==> config.mk <==
export PLATFORM = asap7
export DESIGN_NAME = mux2_round_robin_selector
export DESIGN_NICKNAME = d
export VERILOG_FILES = /design/src/rtl/mux2_round_robin_selector.sv
export SDC_FILE = /design/constraint.sdc
export NUM_CORES = 1
export LEC_CHECK = 0
export ABC_AREA = 1
export BUFFER_PORTS_ARGS = -buffer_cell BUFx2_ASAP7_75t_R
export CORE_MARGIN = 0.75
export CORE_UTILIZATION = 58
export CORNER = WC
export DETAILED_ROUTE_END_ITERATION = 16
export PLACE_DENSITY = 0.88
export SLEW_MARGIN = 20
export SYNTH_ARGS = -nofsm -noshare
export SYNTH_HDL_FRONTEND = slang
export SYNTH_SLANG_ARGS = --single-unit
==> constraint.sdc <==
# times in ps, capacitances in fF
create_clock -name clock -period 890 [get_ports clock]
set_input_delay 133.5 -clock clock [delete_from_list [all_inputs] [get_ports clock]]
set_output_delay 133.5 -clock clock [all_outputs]
set_load 2 [all_outputs]
==> src/rtl/mux2_round_robin_selector.sv <==
// Two-channel round-robin arbiter driving the select of a downstream 2-to-1 mux.
// A channel keeps the grant for at most MAX_CYCLES cycles while the other channel waits.
module mux2_round_robin_selector #(
  parameter int unsigned MAX_CYCLES = 4
) (
  input  logic       clock,
  input  logic       reset_bar,
  input  logic [1:0] request,
  output logic [1:0] grant,
  output logic       selection,
  output logic       busy,
  output logic [7:0] grant_count
);

  localparam logic [1:0] IDLE   = 2'd0;
  localparam logic [1:0] GRANT0 = 2'd1;
  localparam logic [1:0] GRANT1 = 2'd2;
  localparam logic [7:0] MAX_CNT = 8'(MAX_CYCLES);

  logic [1:0] r_state;
  logic [1:0] r_grant;
  logic       r_selection;
  logic       r_busy;
  logic [7:0] r_grant_count;
  logic       r_last_served;

  logic [1:0] w_next_state;
  logic       w_enter_grant;
  logic [7:0] w_next_count;

  // NOTE: every combinational output gets a default first so no latch is inferred.
  always_comb begin
    w_next_state = r_state;
    case (r_state)
      IDLE: begin
        case (request)
          2'b01:   w_next_state = GRANT0;
          2'b10:   w_next_state = GRANT1;
          2'b11:   w_next_state = r_last_served ? GRANT0 : GRANT1;
          default: w_next_state = IDLE;
        endcase
      end
      GRANT0: begin
        if (request[0] && (!request[1] || (r_grant_count < MAX_CNT)))
          w_next_state = GRANT0;
        else if (request[1])
          w_next_state = GRANT1;
        else
          w_next_state = IDLE;
      end
      GRANT1: begin
        if (request[1] && (!request[0] || (r_grant_count < MAX_CNT)))
          w_next_state = GRANT1;
        else if (request[0])
          w_next_state = GRANT0;
        else
          w_next_state = IDLE;
      end
      default: w_next_state = IDLE;
    endcase
  end

  // Any change of state that does not land in IDLE is a fresh grant.
  assign w_enter_grant = (w_next_state != r_state) && (w_next_state != IDLE);

  always_comb begin
    w_next_count = r_grant_count;
    if (w_next_state == IDLE)
      w_next_count = 8'd0;
    else if (w_enter_grant)
      w_next_count = 8'd1;
    else if (r_grant_count < MAX_CNT)
      w_next_count = r_grant_count + 8'd1;
  end

  // NOTE: sequential state uses non-blocking assignments so all flops update together.
  always_ff @(posedge clock or negedge reset_bar) begin
    if (!reset_bar) begin
      r_state       <= IDLE;
      r_grant       <= 2'b00;
      r_selection   <= 1'b0;
      r_busy        <= 1'b0;
      r_grant_count <= 8'd0;
      r_last_served <= 1'b1;
    end else begin
      r_state       <= w_next_state;
      r_grant       <= {w_next_state == GRANT1, w_next_state == GRANT0};
      r_busy        <= (w_next_state != IDLE);
      r_grant_count <= w_next_count;
      // selection holds in IDLE so the mux stays on the last channel
      if (w_enter_grant) begin
        r_last_served <= (w_next_state == GRANT1);
        r_selection   <= (w_next_state == GRANT1);
      end
    end
  end

  assign grant       = r_grant;
  assign selection   = r_selection;
  assign busy        = r_busy;
  assign grant_count = r_grant_count;

endmodule

* Yosys cells after proc, flatten, opt, wreduce, memory -nomap -nowiden
Index checks and enable logic that the tools add are counted.
** Storage, ports and cells
- Flip-flop bits (word level) :: 15
- Bits of input ports :: 4
- Output and inout port bits :: 12
- Logic and storage cells :: 37
** Cells by class
- $add $sub $neg :: 1
- Magnitude comparators :: 1
- Eq/ne operators :: 8
- Mux-type cells :: 10
- Reduce and logical (&&, ||, !) cells :: 11
** Operators by type and width (count)
- $mux W8 :: 3
- $pmux W2 S3 :: 2
- $add A8 B1 Y8 const B :: 1
- $eq A2 B2 Y1 const B :: 4
- $lt A8 B3 Y1 const B :: 1
- $mux W2 :: 4
- $eq A2 B1 Y1 const B :: 3
- $logic_not A2 Y1 :: 2
- $logic_and A1 B1 Y1 :: 3
- $reduce_bool A3 Y1 :: 1
- $logic_not A1 Y1 :: 2
- $logic_or A1 B1 Y1 :: 2
- $ne A2 B2 Y1 :: 1
- $reduce_bool A2 Y1 :: 1
- $mux W1 :: 1

* Logic depth before layout (Yosys ltp)
Gate-level depths: netlist of the first run.
- Word-level depth :: 9
- Mapped depth :: 8

* Worst setup path after synthesis of the first run
No wires, ideal clock.
- Path type :: input -> register
- Start :: in request[0]
- End :: reg r_last_served
- Arrival time :: 372.4 ps
- Required time :: 851.1 ps
- Setup slack :: 478.7 ps
- Cell stages on the path :: 7
- Buffers on the path :: 0
- Cells stage by stage :: INVx1 OA211x2 AOI21x1 AOI21x1 NAND2x2 NAND2x2 OAI21x1
** On the way
- Cells in the longest elaborated chain, start to end :: 7
** RTL lines
- start, declared :: RTL line 8 : input logic [1:0] request,
- branches (longest 4 deep; another with $pmux W2 S3)
- $pmux W2 S3 * :: RTL line 34 : case (r_state)
- via w_next_state[1] :: RTL line 27 : logic [1:0] w_next_state;
- $ne A2 B2 Y1 / $reduce_bool A2 Y1 (equally long branches) :: RTL line 64 : assign w_enter_grant = (w_next_state != r_state) && (w_next_state != IDLE);
- $logic_and A1 B1 Y1 :: RTL line 64
- end signal, assigned :: RTL line 92 : r_last_served <= (w_next_state == GRANT1);
- end, declared :: RTL line 25 : logic r_last_served;
Mark *: on every way through the listed nets, which the timed path passes.
A chain may end at the register's enable or synchronous reset.

* Worst setup path in the final report of the first run
- Start :: reg r_grant_count[3], in the netlist grant_count[3]
- End :: reg r_last_served
** On the way
- Cells in the longest elaborated chain, start to end :: 7
** RTL lines
- start, declared :: RTL line 24 : logic [7:0] r_grant_count;
- start signal, assigned :: RTL line 89 : r_grant_count <= w_next_count;
- $lt A8 B3 Y1 * :: RTL line 44, 52
- $logic_or A1 B1 Y1, on equally long branches :: RTL line 52, 44
- $logic_and A1 B1 Y1, on equally long branches :: RTL line 52, 44
- $mux W2, on equally long branches :: RTL line 52, 44
- $pmux W2 S3 * :: RTL line 34
- via w_next_state[1] :: RTL line 27
- $ne A2 B2 Y1 / $reduce_bool A2 Y1 (equally long branches) :: RTL line 64
- $logic_and A1 B1 Y1 :: RTL line 64
The timed path passes the listed nets; every way through them passes the cells marked *.

==> impl_metrics.toml, run 1 <==
[power]
power_density_nw_per_um2 = 4670
peakVddDrop_mv = 1.88
power_leakage_uw = 0.133
p_total_uw = 64.5

[setup_path]
critPathKind = "flop to flop"
end_kind = "flop"
crit_buf_inv = 0
crit_slowest_cell = "DFFASRHQNx1"
critPathTopFamily = "simple AND/OR/NAND/NOR gates"
crit_chain = "AND2x2 -> NAND2x2 -> OAI21x1 -> AOI21x1 -> AOI21x1 -> NAND2x2 -> NAND2x2 -> OAI21x1"
cp_data_arrival_time_ps = 461
cpPeakStageDelay_ps = 124
cpMostUsedCell = "NAND2x2"
required_ps = 919
worstSetupStartpointType = "flop"
r2r_slack_ps = 457
path_max_fanout = 9

[clocking]
cts.sinks = 13
clk_pin_slew_worst_paths_ps = 39
cts_setup_buffers = 0
cts-hold-fix-buffers = 0
cts_made_buffers = 3
clock_latency_ps = 61
htreeDepth = 1
root_buffer = "BUFx2"
clockBufferDepth = 2
cts_tree = "built"
post_cts_resized = 0

[timing]
period_share_pct = 48.6
rsz0062_at_grt = "false"
max_slew.worst_pin.slew_ps = 95.7
timing.fmax_ghz = 2.31
final-hold-violation-count = 0
drv_slew = 0
skew_ps = 5.85
worst_slack_ps = 457
final.min_clock_period_ps = 433
setup_tns_ps = 0
report.final.setup_viol = 0
slew_headroom_pct = 70.1

[finish]
design_area_um2 = 13.8
drive_gt1_share_pct = 32.7
nNetsFinal = 109
area_growth_pct = 26.8
antennaDiodeCount = 0
instances_no_fill = 134
nFillCells = 88

[floorplan]
num_io_pins = 16
initial_core_util_pct = 62.2
coreArea_um2 = 17.5
rows = 15
dieArea_um2 = 34.0
die_h_um = 5.83
die_w_um = 5.83

[grt]
grt.overflow.total = 0
grt_pass1_vias = 747
grt_use_total_pct = 6.87
grt_max_degree = 14
grt_pass1_wl_um = 304

[placed_design]
placed_cell_area_um2 = 13.4
place.port_buffers = 15
dp_slack_ps = 427
dpl.hpwl_um = 140
routabilityCongestion = 0.501
dpl.cell_count = 130

[outcome]
outcome = "finished, final reports clean"

[logic_synthesis]
synth_area_leaders = "DFFASRHQNx1, NOR3x1, AOI21x1, OAI21x1, INVx1"
yosysWarnings = 1
async_flop_share_pct = 100
avgSynthCellArea_um2 = 0.149
synthFlopType = "DFFASRHQNx1"
ys_seq_elements = 13
ys_types = 18
ys_seq_area_share_pct = 45.3
synth_area_um2 = 10.9
synthTopCellsByCount = "DFFASRHQNx1, INVx1, AOI21x1, NOR3x1, OAI21x1"
synthCells = 73
synth_top_area_share_pct = 45.3
yosysTopAreaCell = "DFFASRHQNx1"

[routing]
dr.pass1.iters = 2
wire_per_inst_um = 1.25
drtIter0Drc = 43
via_count = 705
routed_via_density = 5.26
ant_nets = 0
drc = 0
wirelength_um = 167

[flow_run]
drv_cap = 0

[min_path]
min_path_type = "primary input to async pin"
-- metal layers --
| layer | wire length, um | global-route usage, % |
|---|---|---|
| M7 | 0 | 0 |
| M6 | 0 | 0 |
| M5 | 7 | 2.49 |
| M4 | 9 | 1.39 |
| M3 | 85 | 14.6 |
| M2 | 64 | 14.8 |
-- placed cells by master, fill, tap and decap left out, types with 2 or more instances in the layout --
cell type | synthesis | routed
OAI21x1 | 6 | 6
AOI21x1 | 7 | 7
INVx1 | 13 | 13
INVx2 | 3 | 3
AND2x2 | 4 | 4
AO21x1 | 2 | 2
NOR2x1 | 4 | 4
BUFx2 | 0 | 18
TIEHIx1 | 1 | 13
NOR3x1 | 7 | 7
NAND2x1 | 4 | 4
DFFASRHQNx1 | 13 | 13
NAND2x2 | 3 | 3
-- state kept, by name, summed over array words and instances (netlist names) --
signal         cells
busy               1
grant              2
grant_count        8
selection          1
r_last_served      1
-- power breakdown --
part           switching [uW]  internal (uW)
registers                3.63           15.8
logic                    21.9           12.4
clock network            4.31           6.36
total                    29.9           34.5
-- metrics by stage --
stage	utilization [%]	hold WS, ps
2_1_floorplan	-	79.8
3_3_place_gp	76.4	82.9
3_5_place_dp	76.4	84.5
4_1_cts	78.8	72.3
5_1_grt	78.8	70.8
6_report	78.8	70.4
-- area by class of cell --
cell class | count | area [um2] | area share [%]
clock buffer | 4 | 0.423 | 3.07
inverter | 16 | 0.744 | 5.39
multi-input combinational | 43 | 5.16 | 37.4
sequential | 13 | 4.93 | 35.7
tap | 30 | 0.875 | 6.34
tie | 13 | 0.569 | 4.12
timing repair buffer | 15 | 1.09 | 7.93
-- logic make-up after synthesis --
kind of cell / share of synthesized area [%]
compound gates: 18.2
xor+xnor: 1.47
buf+inv: 6.84
flops: 45.3
other cells: 0.402
simple gates: 27.7
-- worst paths after layout --
kind,from,end,cells past startpoint
worst max-delay path,grant_count[3]$_DFFE_PN0P_,r_last_served$_DFFE_PN1P_,8
worst min-delay path,reset_bar,grant_count[1]$_DFFE_PN0P_,1
worst max register to register,grant_count[3]$_DFFE_PN0P_,r_last_served$_DFFE_PN1P_,8
worst min register to register,selection$_DFFE_PN0P_,selection$_DFFE_PN0P_,1
max in group asynchronous,reset_bar,r_last_served$_DFFE_PN1P_,1
min in group clock,selection$_DFFE_PN0P_,selection$_DFFE_PN0P_,1
(Power assumes the default switching activity.)
==> run 2, diff against run 1 <==
--- a/config.mk
+++ b/config.mk
@@ -8,10 +8,10 @@
 export ABC_AREA = 1
 export BUFFER_PORTS_ARGS = -buffer_cell BUFx2_ASAP7_75t_R
 export CORE_MARGIN = 0.75
-export CORE_UTILIZATION = 58
+export CORE_UTILIZATION = 54
 export CORNER = WC
 export DETAILED_ROUTE_END_ITERATION = 16
-export PLACE_DENSITY = 0.88
+export PLACE_DENSITY = 0.83
 export SLEW_MARGIN = 20
 export SYNTH_ARGS = -nofsm -noshare
 export SYNTH_HDL_FRONTEND = slang
==> constraint.sdc (replaced) <==
# times in ps, capacitances in fF
create_clock -name clock -period 420 [get_ports clock]
set_input_delay 63 -clock clock [delete_from_list [all_inputs] [get_ports clock]]
set_output_delay 63 -clock clock [all_outputs]
set_load 2 [all_outputs]
==> impl_metrics.toml, run 2 (synthesis gave the netlist of run 1 again) <==
[outcome]
outcome = "finished, final reports clean"

[timing]
final-hold-violation-count = 0
rsz0062_at_grt = "true"
slew_headroom_pct = 71.2
drv_slew = 0
period_share_pct = 98.5
timing.fmax_ghz = 2.42
report.final.setup_viol = 0
max_slew.worst_pin.slew_ps = 92.2
skew_ps = 5.19
final.min_clock_period_ps = 414

[setup_path]
critPathTopFamily = "simple AND/OR/NAND/NOR gates"
worst-path-stages = 8
worstSetupStartpointType = "flop"
required_ps = 453
critPathKind = "flop to flop"
timing.rr.end = "grant_count[7]$_DFFE_PN0P_"
crit_start = "grant_count[7]$_DFFE_PN0P_"
endpoint = "grant_count[7]$_DFFE_PN0P_"
crit_chain = "AND2x2 -> NAND2x2 -> OAI21x1 -> AOI21x1 -> AOI21x1 -> NAND2x1 -> NAND2x1 -> NOR3x1"
crit_slowest_cell = "DFFASRHQNx1"
end_kind = "flop"
rr_startpoint = "grant_count[7]$_DFFE_PN0P_"
r2r_slack_ps = 6
cp_data_arrival_time_ps = 447
reg2reg_depth = 8
cpPeakStageDelay_ps = 113
crit_buf_inv = 0
path_max_fanout = 4

[finish]
mostFrequentLayoutCells = "BUFx2, INVx1, DFFASRHQNx1, TIEHIx1"
area_growth_pct = 31.6
largest_reg_flops = 8
drive_gt1_share_pct = 36.6
layout_commonest_cell = "BUFx2"
antennaDiodeCount = 0
nNetsFinal = 117
design_area_um2 = 14.3
final_util_pct = 74.8
nFillCells = 101

[floorplan]
initial_core_util_pct = 56.9
die_h_um = 5.99
rows = 16
die_w_um = 5.99
coreArea_um2 = 19.1
num_io_pins = 16
dieArea_um2 = 35.8

[power]
power_leakage_uw = 0.141
peakVddDrop_mv = 3.64
power_density_nw_per_um2 = 9210
p_total_uw = 132

[routing]
ant_nets = 0
wirelength_um = 174
wire_per_inst_um = 1.21
drc = 0
drtIter0Drc = 6
routed_via_density = 5.24
dr.pass1.iters = 2
via_count = 755

[placed_design]
dpl.hpwl_um = 141
place.port_buffers = 15
routabilityCongestion = 0.496
placed_cell_area_um2 = 13.8

[clocking]
htreeDepth = 1
clk_pin_slew_worst_paths_ps = 36
cts.sinks = 13
cts_tree = "built"
clockBufferDepth = 2
cts-hold-fix-buffers = 0
cts_made_buffers = 3
post_cts_resized = 0
clock_latency_ps = 61
root_buffer = "BUFx2"

[min_path]
min_path_type = "primary input to async pin"

[flow_run]
drv_cap = 0

[grt]
grt_pass1_wl_um = 302
grt.overflow.total = 0
grt_pass1_vias = 750
grt_use_total_pct = 6.66
grt_max_degree = 14
## run 2: changes by cell type in the layout (fill, tap and decap cells not counted)
cell and delta:
BUFx2 +8, NAND2x1 +1, BUFx10 -1
## run 2: layout make-up
type / instances / area [um2] / share of cell area (%)
inverter: 16 / 0.744 / 5.19
tie: 13 / 0.569 / 3.97
tap: 32 / 0.933 / 6.52
multi-input combinational: 44 / 5.25 / 36.7
clock buffer: 4 / 0.292 / 2.04
sequential: 13 / 4.93 / 34.4
timing repair buffer: 22 / 1.60 / 11.2
## run 2: worst min path at each step
stage               startpoint                    endpoint  slack [ps]
floorplan            reset_bar   r_last_served$_DFFE_PN1P_          20
global placement     reset_bar  grant_count[3]$_DFFE_PN0P_          77
detailed placement   reset_bar  grant_count[7]$_DFFE_PN0P_          77
CTS                  reset_bar  grant_count[7]$_DFFE_PN0P_           2
global route         reset_bar  grant_count[7]$_DFFE_PN0P_        0.06
finish               reset_bar  grant_count[7]$_DFFE_PN0P_           2
## run 2: routing by layer
metal	wire length, um	vias up	share of wire (%)	GRT usage, %
M7	0	-	0	0
M6	0	0	0	0
M5	6	0	3.4	2.92
M4	17	10	9.8	2.44
M3	88	34	51	12.7
M2	61	416	35	14.9
M1	-	295	-	-
## run 2: power by group
group	total (uW)	internal [uW]	leakage, uW	switching [uW]
clock network	16.3	7.51	0.00377	8.76
registers	41.3	33.4	0.0267	7.84
logic	74.3	26.8	0.111	47.4
## run 2: repair_timing
item                                    CTS  global route
endpoints found under the setup margin    1             9
pin swaps                                 0             1
cloned                                    0             1
setup buffers                             1             1
## run 2: per-stage QoR
step	setup WS, ps	instances	setup TNS, ps	hold WS, ps
2_1_floorplan	20.8	85	0	20.2
3_3_place_gp	15.4	137	0	76.9
3_5_place_dp	2.41	137	0	77.3
4_1_cts	0.449	142	0	2.07
5_1_grt	-10.4	144	-42.7	0.0612
6_report	6.13	144	0	1.55
==> run 3, diff against run 2 <==
==> constraint.sdc (replaced) <==
# times in ps, capacitances in fF
create_clock -name clock -period 425 [get_ports clock]
set_input_delay 63.75 -clock clock [delete_from_list [all_inputs] [get_ports clock]]
set_output_delay 63.75 -clock clock [all_outputs]
set_load 2 [all_outputs]
==> impl_metrics.toml, run 3 (synthesis gave the netlist of run 1 again) <==
[outcome]
outcome = "finished, final reports clean"

[clocking]
cts_tree = "built"
htreeDepth = 1
post_cts_resized = 0
clockBufferDepth = 2
clk_pin_slew_worst_paths_ps = 34
cts.sinks = 13
clock_latency_ps = 61
cts_made_buffers = 3
root_buffer = "BUFx2"

[finish]
area_growth_pct = 30.8
largest_reg_flops = 8
layout_commonest_cell = "BUFx2"
antennaDiodeCount = 0
mostFrequentLayoutCells = "BUFx2, INVx1, DFFASRHQNx1, TIEHIx1"
final_util_pct = 74.4
drive_gt1_share_pct = 36.9
nNetsFinal = 116

[setup_path]
cp_data_arrival_time_ps = 441
r2r_slack_ps = 13
path_max_fanout = 9
crit_chain = "AND2x2 -> NAND2x2 -> OAI21x1 -> AOI21x1 -> AOI21x1 -> NAND2x1 -> NAND2x2 -> OAI21x1"
timing.rr.end = "r_last_served$_DFFE_PN1P_"
crit_start = "grant_count[2]$_DFFE_PN0P_"
required_ps = 454
reg2reg_depth = 8
critPathKind = "flop to flop"
end_kind = "flop"
worstSetupStartpointType = "flop"
cpPeakStageDelay_ps = 114
crit_slowest_cell = "DFFASRHQNx1"
rr_startpoint = "grant_count[2]$_DFFE_PN0P_"

[timing]
hold_ws_ps = 2.82
skew_ps = 4.30
timing.fmax_ghz = 2.43
final-hold-violation-count = 0
worst_slack_ps = 13.2
max_slew.worst_pin.slew_ps = 98.8
drv_slew = 0
setup_tns_ps = 0
report.final.setup_viol = 0
final.min_clock_period_ps = 412
slew_headroom_pct = 69.1
rsz0062_at_grt = "false"
period_share_pct = 96.9

[grt]
grt.overflow.total = 0
grt_use_m4_pct = 2.07
grt_use_total_pct = 6.38
use_m3_pct = 12.0
grt.busiest_layer = "M2"
m2_usage_pct = 12.9
grt_pass1_vias = 735
grt_pass1_wl_um = 278
grt_max_degree = 14

[routing]
wl_m2_um = 63
wl_m4_um = 14
dr.pass1.iters = 1
via_count = 764
wirelength_um = 169
drc = 0
drtIter0Drc = 0
wire_per_inst_um = 1.18
wl_m3_um = 82
ant_nets = 0
routed_via_density = 5.34

[power]
power_leakage_uw = 0.140
peakVddDrop_mv = 3.84
power_density_nw_per_um2 = 9070

[placed_design]
place.port_buffers = 15
dpl.hpwl_um = 135
dp_slack_ps = 10.6
routabilityCongestion = 0.500

[min_path]
min_path_type = "primary input to async pin"

[floorplan]
dieArea_um2 = 35.8
num_io_pins = 16
rows = 16
die_w_um = 5.99
initial_core_util_pct = 56.9
coreArea_um2 = 19.1
die_h_um = 5.99

[flow_run]
drv_cap = 0
-- run 3: report_power, final --
group	switching (uW)	leakage, uW	internal, uW
Sequential	7.58	0.0267	33.0
Clock	8.60	0.00377	7.41
Combinational	46.2	0.110	26.2
Total	62.3	0.140	66.6
-- run 3: area by class of cell --
class	instances	area, um2
Inverter	16	0.744
Timing Repair Buffer	22	1.60
Clock buffer	4	0.292
Tap cell	32	0.933
Tie cell	13	0.569
Sequential cell	13	4.93
Multi-Input combinational cell	43	5.16
Fill cell	100	4.90
-- run 3: worst max path at each step --
stage                                 endpoint  depth (start not counted)
floorplan            r_last_served$_DFFE_PN1P_                          8
global placement     r_last_served$_DFFE_PN1P_                          8
detailed placement   r_last_served$_DFFE_PN1P_                          8
CTS                  r_last_served$_DFFE_PN1P_                          8
global route        grant_count[4]$_DFFE_PN0P_                          8
finish               r_last_served$_DFFE_PN1P_                          8
-- run 3: repair_timing --
action	in CTS	in global routing
hold buffers	0	0
setup endpoints to repair	0	8
setup buffers	0	2
-- run 3: through the flow --
stage | total power (uW) | instances | cell area [um2]
finish | 129 | 143 | 14.2
global route | 134 | 143 | 14.2
CTS | 129 | 141 | 14.1
detailed placement | 114 | 137 | 13.8
global placement | 112 | 137 | 13.8
floorplan | 100 | 85 | 11.4
-- run 3: worst max-delay path: cells and delay by family, from the launching register on --
kind / cells / cell delay [ps]
AO/OA/AOI/OAI: 4 / 100
AND/OR/NAND/NOR: 4 / 164
flip-flops: 1 / 114
-- run 3: layer usage --
| layer | up-vias | share of wire, % |
|---|---|---|
| M4 | 10 | 8.3 |
| M6 | 0 | 0 |
| M5 | 0 | 4.7 |
| M7 | - | 0 |
| M1 | 292 | - |
| M3 | 38 | 49 |
| M2 | 424 | 37 |
